File: config.mk
export PLATFORM = asap7
export DESIGN_NAME = irq_timer
export DESIGN_NICKNAME = d
export VERILOG_FILES = /design/src/rtl/irq_timer.sv
export SDC_FILE = /design/constraint.sdc
export NUM_CORES = 1
export LEC_CHECK = 0
export ABC_AREA = 1
export ABC_CLOCK_PERIOD_IN_PS = 570
export BUFFER_PORTS_ARGS = -buffer_cell BUFx2_ASAP7_75t_R
export CELL_PAD_IN_SITES_DETAIL_PLACEMENT = 1
export CELL_PAD_IN_SITES_GLOBAL_PLACEMENT = 1
export CORE_MARGIN = 3
export CORE_UTILIZATION = 53
export CORNER = BC
export CTS_BUF_LIST = BUFx8_ASAP7_75t_R
export DETAILED_ROUTE_END_ITERATION = 12
export GPL_TIMING_DRIVEN = 0
export PLACE_DENSITY_LB_ADDON = 0.1
export SYNTH_ARGS = -nofsm -noshare
export SYNTH_HDL_FRONTEND = slang
export SYNTH_SLANG_ARGS = --single-unit
File: constraint.sdc
# times in ps, capacitances in fF
create_clock -name clk -period 570 [get_ports clk]
set_input_delay 85.5 -clock clk [delete_from_list [all_inputs] [get_ports clk]]
set_output_delay 85.5 -clock clk [all_outputs]
set_load 2 [all_outputs]
File: src/rtl/irq_timer.sv
// Memory-mapped 16-bit down-counting interrupt timer with a one-shot or periodic mode.
// Optional prescaler is built only when IRQ_TIMER_PRESCALE_EN is defined.
module irq_timer #(
    parameter logic [15:0] RESET_RELOAD = 16'hFFFF
) (
    input  logic       clk,
    input  logic       reset,
    input  logic [7:0] i_data,
    output logic [7:0] o_data,
    input  logic [2:0] addr,
    input  logic       cs,
    input  logic       rwb,
    output logic       irq
);
    localparam int unsigned DW = 8;
    localparam int unsigned CW = 16;

    localparam logic [2:0] A_RLO  = 3'd0;
    localparam logic [2:0] A_RHI  = 3'd1;
    localparam logic [2:0] A_CTRL = 3'd2;
    localparam logic [2:0] A_STAT = 3'd3;
    localparam logic [2:0] A_PRE  = 3'd4;
    localparam logic [2:0] A_CLO  = 3'd5;
    localparam logic [2:0] A_CHI  = 3'd6;

    logic [CW-1:0] r_reload;
    logic [CW-1:0] r_count;
    logic [2:0]    r_ctrl;      // {IE, PERIODIC, EN}
    logic          r_flag;
    logic [DW-1:0] r_snap_hi;
`ifdef IRQ_TIMER_PRESCALE_EN
    logic [DW-1:0] r_prescale;
    logic [DW-1:0] r_pcnt;
`endif

    logic w_we;
    logic w_re;
    logic w_start;
    logic w_tick;
    logic w_expire;
    logic w_flag_clr;

    always_comb begin
        w_we       = cs & ~rwb;
        w_re       = cs & rwb;
        w_start    = w_we && (addr == A_CTRL) && i_data[0] && !r_ctrl[0];
`ifdef IRQ_TIMER_PRESCALE_EN
        w_tick     = r_ctrl[0] && (r_pcnt == r_prescale);
`else
        w_tick     = r_ctrl[0];
`endif
        w_expire   = w_tick && (r_count == CW'(0));
        w_flag_clr = w_we && (addr == A_STAT) && i_data[0];
    end

    // All state advances on the falling edge of clk
    always_ff @(negedge clk or posedge reset) begin
        if (reset) begin
            r_reload   <= RESET_RELOAD;
            r_count    <= '0;
            r_ctrl     <= '0;
            r_flag     <= 1'b0;
            r_snap_hi  <= '0;
`ifdef IRQ_TIMER_PRESCALE_EN
            r_prescale <= '0;
            r_pcnt     <= '0;
`endif
        end else begin
            if (w_we) begin
                case (addr)
                    A_RLO:   r_reload[7:0]  <= i_data;
                    A_RHI:   r_reload[15:8] <= i_data;
                    A_CTRL:  r_ctrl         <= i_data[2:0];
`ifdef IRQ_TIMER_PRESCALE_EN
                    A_PRE:   r_prescale     <= i_data;
`endif
                    default: ;
                endcase
            end

            if (w_start) begin
                r_count <= r_reload;
`ifdef IRQ_TIMER_PRESCALE_EN
                r_pcnt  <= '0;
`endif
            end else if (r_ctrl[0]) begin
`ifdef IRQ_TIMER_PRESCALE_EN
                r_pcnt <= w_tick ? DW'(0) : r_pcnt + DW'(1);
`endif
                if (w_tick) begin
                    if (r_count != CW'(0)) begin
                        r_count <= r_count - CW'(1);
                    end else if (r_ctrl[1]) begin
                        r_count <= r_reload;
                    end else begin
                        // One-shot expiry disarms even if the CPU writes CTRL on this edge
                        r_ctrl[0] <= 1'b0;
                    end
                end
            end

            // A set on the expiry edge beats a simultaneous write-1-to-clear
            if (w_expire) begin
                r_flag <= 1'b1;
            end else if (w_flag_clr) begin
                r_flag <= 1'b0;
            end

            if (w_re && (addr == A_CLO)) begin
                r_snap_hi <= r_count[15:8];
            end
        end
    end

    always_comb begin
        o_data = '0;
        case (addr)
            A_RLO:   o_data = r_reload[7:0];
            A_RHI:   o_data = r_reload[15:8];
            A_CTRL:  o_data = {5'b0, r_ctrl};
            A_STAT:  o_data = {7'b0, r_flag};
`ifdef IRQ_TIMER_PRESCALE_EN
            A_PRE:   o_data = r_prescale;
`endif
            A_CLO:   o_data = r_count[7:0];
            A_CHI:   o_data = r_snap_hi;
            default: o_data = '0;
        endcase
    end

    assign irq = r_flag & r_ctrl[2];

endmodule

==> results of run 1 <==
worst min-delay path, delay by kind of cell, from the launching register on:
family,cells,cell delay [ps]
AOI/OAI and AO/OA,3,22
DFF,1,42
flip-flops by register name, summed over array words and instances (netlist names):
name       cells
r_snap_hi      8
r_count       16
r_ctrl         3
r_flag         1
r_reload      16
through the flow:
stage / util / power (mW) / instance area, um2
after CTS: 0.672 / 0.620 / 51.7
after floorplan: - / 0.460 / 44.6
after detailed placement: 0.632 / 0.501 / 48.7
after global routing: 0.672 / 0.647 / 51.7
after global placement: 0.626 / 0.493 / 48.2
final: 0.672 / 0.619 / 51.7
cell usage after synthesis:
master	instances	area (um2)
NOR2x2	3	0.437
AO221x1	5	0.729
INVx1	63	2.76
AND3x1	11	0.962
NOR3x1	2	0.321
AO22x1	8	1.05
AND2x2	14	1.22
BUFx6f	1	0.146
BUFx4f	2	0.233
OR4x1	1	0.102
DFFASRHQNx1	44	16.7
NAND2x1	48	4.20
XOR2x2	9	1.44
NOR2x1	53	4.64
AND4x1	1	0.102
NAND3x1	1	0.160
AO21x1	26	2.27
TIEHIx1	1	0.0437
BUFx3	2	0.175
BUFx2	4	0.292
INVx3	1	0.0729
OR5x1	3	0.350
NAND2x2	2	0.292
OAI21x1	20	2.33
AOI21x1	13	1.52
OA21x2	2	0.204
per-layer routing:
| metal | wire length (um) | vias up | global-route usage | share of wire |
|---|---|---|---|---|
| M5 | 36 | 0 | 0.0204 | 0.034 |
| M3 | 534 | 175 | 0.117 | 0.51 |
| M2 | 369 | 1796 | 0.112 | 0.35 |
| M7 | 0 | - | 0 | 0 |
| M4 | 107 | 37 | 0.0284 | 0.10 |
| M6 | 0 | 0 | 0 | 0 |
| M1 | - | 1256 | - | - |
cell families after synthesis:
family | after synthesis | share of synthesized area
AO/OA/AOI/OAI | 74 | 0.190
XOR/XNOR | 9 | 0.0338
buffers and inverters | 73 | 0.0860
flip-flops | 44 | 0.390
other | 1 | 0.00102
AND/OR/NAND/NOR | 139 | 0.299
power groups by stage:
stage	Combinational [mW]	Sequential, mW	Clock [mW]
finish	0.291	0.186	0.143
CTS	0.291	0.186	0.143
global placement	0.282	0.187	0.0236
detailed placement	0.290	0.188	0.0236
floorplan	0.254	0.183	0.0236
global route	0.305	0.188	0.154
placed cells by master, fill, tap and decap left out, drive strengths merged:
cell type  count
INV          110
NOR2          56
NAND2         50
DFFASRHQN     44
TIEHI         44
BUF           39
AO21          26
OAI21         20
AND2          14
AOI21         13
AND3          11
XOR2           9
AO22           8
AO221          5
OR5            3
OA21           2
NOR3           2
NAND3          1
AND4           1
OR4            1
worst max path at each step:
stage | from | to | slack (ps) | cells after the start
3_3_place_gp | addr[0] | r_count[4] | -6 | 10
2_1_floorplan | addr[2] | r_count[5] | 28 | 9
6_report | r_count[0] | o_data[0] | 16 | 4
5_1_grt | r_count[0] | o_data[0] | 12 | 4
3_5_place_dp | addr[2] | r_count[2] | -14 | 10
4_1_cts | r_count[0] | o_data[0] | 16 | 4
cell type report:
class	instances	area, um2
Tap cell	64	1.87
Multi-Input combinational cell	222	22.3
Clock inverter	47	2.19
Buffer	9	0.846
Timing Repair Buffer	25	2.20
Clock buffer	5	0.875
Fill cell	678	25.3
Inverter	63	2.78
Sequential cell	44	16.7
Tie cell	44	1.92
==> flow_metrics.env, run 1 <==
export IMPL_status="complete, no violations"
export IMPL_postCtsSetupRepairBufs=0
export IMPL_clock_latency_ps=49
export IMPL_cts_buffers=5
export IMPL_area_delta_synth_final_pct=21.0
export IMPL_grt_setup_unrepaired="false"
export IMPL_hp_start="r_reload[12]"
export IMPL_io_pins=24
export IMPL_p_int_uw=331
export IMPL_worstSetupPathType="flip-flop to output port"
export IMPL_rr_worst_depth=8
export IMPL_antennaDiodeCount=0
export IMPL_r2r_start="r_count[0]"
export IMPL_drive_gt1_frac=0.159
export IMPL_instances_no_fill=523
export IMPL_cp_max_fo=3
export IMPL_antenna_left=0
export IMPL_drv_slew=0
export IMPL_critPathCaptureType="output port"
export IMPL_synth_area_um2=42.7
export IMPL_drc=0
export IMPL_pwr_share_clk=0.230
export IMPL_post_drt_wl_per_cell_um=2.01
export IMPL_slowest_stage="DFFASRHQNx1"
export IMPL_ys_seq_elements=44
export IMPL_p_per_area_nw_per_um2=12000
export IMPL_grt_max_degree=21
export IMPL_clk_root_buffer_cell="BUFx8"
export IMPL_worst_slew_pin_slew_ps=77.5
export IMPL_start_kind="flip-flop"
export IMPL_grt_pass1_wl_um=1640
export IMPL_required_ps=485
export IMPL_whs_endpoint="r_count[12]"
export IMPL_finalHoldViolations=0
export IMPL_hold_ws_ps=50.0
export IMPL_cts_max_level=2
export IMPL_fin_worst_skew_ps=4.79
export IMPL_place_inst=472
export IMPL_grt_pass1_vias=3317
export IMPL_clkSinkCount=44
export IMPL_critical_path_top_delay_family="flip-flops"
export IMPL_wl_um=1050
export IMPL_postSynthCellCount=340
export IMPL_worst_slack_ps=16.0
export IMPL_min_delay_path_depth=3
export IMPL_syn_area_per_cell_um2=0.126
export IMPL_yosys_warnings=1
export IMPL_critical_path_max_stage_delay_ps=51
export IMPL_preCtsSetupSlack_ps=-13.6
export IMPL_p_sw_uw=288
export IMPL_nets=473
export IMPL_holdCritPathClass="flip-flop to flip-flop"
export IMPL_p_leak_nw=25.0
export IMPL_cp_num_buf_inv=2
export IMPL_die_h_um=15.0
export IMPL_yosys_cell_types_count=26
export IMPL_grtUsageTotal=0.0571
export IMPL_start_util=0.555
export IMPL_fp_dieW_um=15.0
export IMPL_dpl_hpwl_um=791
export IMPL_clk_pin_slew_ps=9
export IMPL_portBuffers=23
export IMPL_firstDrtPassIters=4
export IMPL_regToRegEndpoint="r_count[1]"
export IMPL_dieArea_um2=224
export IMPL_cts_tree="done"
export IMPL_path_cells="INVx1 -> AO22x1 -> OR4x1 -> BUFx2"
export IMPL_num_rows=32
export IMPL_setup_viol=0
export IMPL_grt_overflow_total=0
export IMPL_sw_frac_of_total=0.465
export IMPL_irDropWorstVdd_mv=2.62
export IMPL_cts_resized=0
export IMPL_reg2reg_slack_ps=308
export IMPL_ys_seq_area_frac=0.390
export IMPL_seqPwrFrac=0.301
export IMPL_globalplace_congestion=0.553
export IMPL_timing_setup_tns_ps=0
export IMPL_viasPerCell=6.24
export IMPL_cts_hold_buf=0
export IMPL_core_um2=77.0
export IMPL_initialDrtViolationCount=70
export IMPL_drv_cap=0
export IMPL_cts_buffer_depth=2
export IMPL_num_vias=3264
export IMPL_relSlewSlack=0.758
export IMPL_cp_arrival_ps=469
export IMPL_combPwrFrac=0.469
(Power assumes the default switching activity.)
==> run 2: changes to the inputs <==
Settings changed: ABC_CLOCK_PERIOD_IN_PS 570 to 560, CORE_UTILIZATION 53 to 49.
Clock period 570 ps to 560 ps, I/O delays scaled along.
==> run 2 against run 1 <==
- register-to-register slack worse by 8 ps
- non-clock buffer count unchanged
- critical endpoint unchanged
- core utilization down 4.7 points
- combinational power about the same
- first-iteration DRC count down 47%
==> flow_metrics.env, run 2 (same netlist as run 1, synthesis figures left out) <==
export IMPL_status="complete, no violations"
export IMPL_nets=473
export IMPL_min_delay_path_depth=3
export IMPL_die_h_um=15.3
export IMPL_grt_pass1_wl_um=1600
export IMPL_drv_slew=0
export IMPL_worstSetupEndpoint="o_data[0]"
export IMPL_post_drt_wl_per_cell_um=1.96
export IMPL_worst_slew_pin_slew_ps=109
export IMPL_dieArea_um2=235
export IMPL_layout_common_cells="INVx1 (106), NOR2x1 (53), NAND2x1 (48)"
export IMPL_irDropWorstVdd_mv=3.34
export IMPL_grt_max_degree=22
export IMPL_cts_buffer_depth=2
export IMPL_grtUsageTotal=0.0542
export IMPL_cts_max_level=2
export IMPL_slowest_stage="DFFASRHQNx1"
export IMPL_cts_tree="done"
export IMPL_cp_num_buf_inv=2
export IMPL_num_rows=33
export IMPL_cts_hold_buf=0
export IMPL_core_um2=82.8
export IMPL_start_kind="flip-flop"
export IMPL_postCtsSetupRepairBufs=0
export IMPL_cp_arrival_ps=461
export IMPL_wl_um=1030
export IMPL_area_delta_synth_final_pct=21.0
export IMPL_fill_cells=703
export IMPL_path_depth=4
export IMPL_initialDrtViolationCount=37
export IMPL_grt_overflow_total=0
export IMPL_p_leak_nw=25.0
export IMPL_placed_cell_area_um2=48.7
export IMPL_critPathCaptureType="output port"
export IMPL_setup_viol=0
export IMPL_reg2reg_slack_ps=300
export IMPL_preCtsSetupSlack_ps=-12.0
export IMPL_timing_setup_tns_ps=0
export IMPL_fin_worst_skew_ps=4.24
export IMPL_path_cells="INVx1 -> AO22x1 -> OR4x1 -> BUFx2"
export IMPL_antenna_left=0
export IMPL_holdCritPathClass="flip-flop to flip-flop"
export IMPL_clk_pin_slew_ps=8
export IMPL_mostFrequentLayoutCell="INVx1"
export IMPL_portBuffers=23
export IMPL_grt_pass1_vias=3287
export IMPL_drv_cap=0
export IMPL_io_pins=24
export IMPL_globalplace_congestion=0.552
export IMPL_worst_slack_ps=15.5
export IMPL_rr_worst_depth=8
export IMPL_design_area_um2=51.7
export IMPL_clk_root_buffer_cell="BUFx8"
export IMPL_reg_top3="r_count: 16 flops, r_reload: 16 flops, r_snap_hi: 8 flops"
export IMPL_worstSetupPathType="flip-flop to output port"
export IMPL_startpoint="r_count[0]"
export IMPL_fp_dieW_um=15.3
export IMPL_required_ps=476
export IMPL_num_vias=3251
export IMPL_finalHoldViolations=0
export IMPL_place_inst=474
export IMPL_cts_resized=0
export IMPL_start_util=0.516
export IMPL_relSlewSlack=0.658
export IMPL_grt_setup_unrepaired="false"
export IMPL_antennaDiodeCount=0
export IMPL_drc=0
export IMPL_drive_gt1_frac=0.159
export IMPL_viasPerCell=6.19
export IMPL_seq_area_um2=16.7
export IMPL_cts_buffers=5
export IMPL_r2r_start="r_count[0]"
export IMPL_critical_path_max_stage_delay_ps=51
export IMPL_regToRegEndpoint="r_count[5]"
export IMPL_cp_max_fo=3
export IMPL_critical_path_top_delay_family="flip-flops"
export IMPL_multi_input_area_um2=22.3
export IMPL_hold_ws_ps=49.4
export IMPL_firstDrtPassIters=2
export IMPL_clock_latency_ps=48
export IMPL_instances_no_fill=525
export IMPL_clkSinkCount=44
export IMPL_p_per_area_nw_per_um2=12100
export IMPL_dpl_hpwl_um=785
## run 2: power by group
| group | internal, mW | leakage [nW] | switching [mW] |
|---|---|---|---|
| Clock | 0.0613 | 1.67 | 0.0829 |
| Combinational | 0.123 | 18.4 | 0.171 |
| Sequential | 0.153 | 4.91 | 0.0374 |
| Total | 0.337 | 25.0 | 0.291 |
## run 2: per-layer routing
metal | share of wire | up-vias | wire, um | GRT usage
M1 | - | 1256 | - | -
M2 | 0.36 | 1798 | 369 | 0.107
M3 | 0.50 | 159 | 511 | 0.108
M4 | 0.11 | 38 | 110 | 0.0311
M5 | 0.036 | 0 | 37 | 0.0185
M6 | 0 | 0 | 0 | 0
M7 | 0 | - | 0 | 0
## run 2: area by class of cell
cell class	instances	area share
Clock buffer	5	0.0169
Sequential cell	44	0.323
Clock inverter	47	0.0423
Tie cell	44	0.0372
Timing Repair Buffer	25	0.0415
Buffer	9	0.0164
Inverter	63	0.0539
Tap cell	66	0.0372
Multi-Input combinational cell	222	0.432
## run 2: metrics by stage
| stage | util | total power, mW |
|---|---|---|
| after CTS | 0.625 | 0.629 |
| after detailed placement | 0.588 | 0.508 |
| after global placement | 0.583 | 0.503 |
| final | 0.625 | 0.628 |
| after global routing | 0.625 | 0.656 |
| after floorplan | - | 0.468 |
## run 2: how the worst min path moves through the flow
stage	start	end	slack, ps
2_1_floorplan	r_reload[15]	r_count[15]	48
3_5_place_dp	r_reload[15]	r_count[15]	50
6_report	r_reload[15]	r_count[15]	49
5_1_grt	r_reload[15]	r_count[15]	51
4_1_cts	r_reload[15]	r_count[15]	50
3_3_place_gp	r_reload[15]	r_count[15]	50
## run 2: worst min-delay path: stages (launching register included)
cell and delay (ps):
DFFASRHQNx1 42, OAI21x1 7, NAND2x1 6, NAND2x1 5
==> run 3: changes to the inputs <==
Settings changed: SETUP_SLACK_MARGIN from default to 40.0.
==> run 3 against run 2 <==
- cell area up 16%
- combinational power up 62%
- routed wire length up 64%
- hold slack better by 3.4 ps
- via count up 29%
- sequential cell count unchanged
- critical endpoint is now o_data[5]
==> flow_metrics.env, run 3 (same netlist as run 1, synthesis figures left out) <==
export IMPL_status="complete, no violations"
export IMPL_reg2reg_slack_ps=25
export IMPL_antennaDiodeCount=0
export IMPL_m4_usage=0.0324
export IMPL_globalplace_congestion=0.549
export IMPL_min_delay_path_depth=2
export IMPL_design_area_um2=60.1
export IMPL_finalHoldViolations=0
export IMPL_hp_start="r_reload[2]"
export IMPL_mostFrequentLayoutCell="INVx1"
export IMPL_use_m2=0.135
export IMPL_grt_pass1_vias=3946
export IMPL_clk_pin_slew_ps=15
export IMPL_initialDrtViolationCount=94
export IMPL_path_cells="INVx1 -> AO22x1 -> AO221x1 -> BUFx3"
export IMPL_start_kind="flip-flop"
export IMPL_r2r_start="r_count[4]"
export IMPL_layout_common_cells="INVx1 (103), BUFx3 (67), NOR2x1 (52)"
export IMPL_clock_latency_ps=53
export IMPL_slowest_stage="DFFASRHQNx1"
export IMPL_fin_crit_ps=540
export IMPL_wl_um=1690
export IMPL_post_drt_wl_per_cell_um=2.81
export IMPL_firstDrtPassIters=4
export IMPL_critical_path_max_stage_delay_ps=49
export IMPL_required_ps=476
export IMPL_irDropWorstVdd_mv=3.13
export IMPL_fmax_mhz=1870
export IMPL_drt_m2_wl_um=483
export IMPL_placed_cell_area_um2=48.9
export IMPL_nets=550
export IMPL_worst_slew_pin_slew_ps=126
export IMPL_drv_slew=0
export IMPL_area_delta_synth_final_pct=40.6
export IMPL_fp_dieW_um=15.3
export IMPL_p_per_area_nw_per_um2=13600
export IMPL_cts_tree="done"
export IMPL_clk_root_buffer_cell="BUFx8"
export IMPL_clkSinkCount=44
export IMPL_cts_buffer_depth=2
export IMPL_drive_gt1_frac=0.295
export IMPL_num_rows=33
export IMPL_start_util=0.516
export IMPL_holdCritPathClass="flip-flop to flip-flop"
export IMPL_critPathCaptureType="output port"
export IMPL_cp_arrival_ps=456
export IMPL_worstSetupPathType="flip-flop to output port"
export IMPL_regToRegEndpoint="r_count[4]"
export IMPL_io_pins=24
export IMPL_cp_num_buf_inv=2
export IMPL_cp_max_fo=2
export IMPL_core_um2=82.8
export IMPL_drc=0
export IMPL_critical_path_top_delay_family="flip-flops"
export IMPL_die_h_um=15.3
export IMPL_timing_setup_tns_ps=0
export IMPL_grt_setup_unrepaired="true"
export IMPL_viasPerCell=6.97
export IMPL_rr_worst_depth=41
export IMPL_fin_crit_sh=0.964
export IMPL_relSlewSlack=0.607
export IMPL_portBuffers=23
export IMPL_whs_endpoint="r_reload[2]"
export IMPL_use_m3=0.169
export IMPL_num_vias=4194
export IMPL_fill_cells=737
export IMPL_grt_max_degree=19
export IMPL_grt_pass1_wl_um=2190
export IMPL_wl_m4_um=214
export IMPL_p_leak_nw=32.8
export IMPL_cts_buffers=5
export IMPL_fin_worst_skew_ps=8.54
export IMPL_dieArea_um2=235
export IMPL_setup_viol=0
export IMPL_reg_top3="r_count: 16 flops, r_reload: 16 flops, r_snap_hi: 8 flops"
export IMPL_dr_wl_m3_um=894
export IMPL_cts_max_level=2
export IMPL_grtUsageTotal=0.0764
export IMPL_dpl_hpwl_um=789
export IMPL_grt_busiest_layer="M3"
export IMPL_antenna_left=0
export IMPL_drv_cap=0
export IMPL_grt_overflow_total=0
==> run 3: final cells by class <==
type | instances | area, um2 | area share
Tie cell | 44 | 1.92 | 0.0320
Multi-Input combinational cell | 222 | 22.7 | 0.378
Timing Repair Buffer | 102 | 10.1 | 0.168
Clock inverter | 47 | 2.19 | 0.0364
Inverter | 63 | 2.83 | 0.0471
Buffer | 9 | 0.904 | 0.0150
Sequential cell | 44 | 16.7 | 0.278
Clock buffer | 5 | 0.875 | 0.0146
Tap cell | 66 | 1.92 | 0.0320
==> run 3: where the power goes <==
group          internal [mW]  switching [mW]  total (mW)
Sequential             0.152          0.0321       0.185
Combinational          0.236           0.240       0.476
Clock                 0.0617          0.0969       0.159
Total                  0.451           0.369       0.820
==> run 3: metrics by stage <==
stage,hold WS [ps],instances,utilization,power [mW],worst slack [ps]
2_1_floorplan,48.1,383,-,0.469,44.9
3_3_place_gp,52.0,472,0.586,0.502,8.29
3_5_place_dp,52.2,474,0.591,0.508,7.40
4_1_cts,51.4,588,0.696,0.724,31.8
5_1_grt,55.0,602,0.726,0.839,19.5
6_report,52.8,602,0.726,0.820,20.2
==> run 3: tightest hold or removal path: stages (launching register included) <==
cell and delay, ps:
DFFASRHQNx1 40, INVx1 8, AO21x1 15
==> run 3: metal layers <==
layer  vias to the layer above  part of all wire
M1                        1410                 -
M2                        2255              0.29
M3                         437              0.53
M4                          92              0.13
M5                           0             0.058
M6                           0                 0
M7                           -                 0
==> run 3: how the worst max path moves through the flow <==
stage | end | startpoint | slack, ps | depth (start not counted)
finish | o_data[5] | r_count[5] | 20 | 4
global route | o_data[5] | r_count[5] | 20 | 4
CTS | o_data[1] | r_reload[9] | 32 | 4
detailed placement | r_count[10] | cs | 7 | 10
global placement | r_count[10] | cs | 8 | 10
floorplan | r_count[10] | cs | 45 | 9
==> run 3: timing repair <==
action | 4_1_cts | 5_1_grt
pin swaps | 2 | 2
setup buffers | 63 | 14
setup endpoints to repair | 8 | 10
hold buffers | 0 | 0
resized for setup | 10 | 23
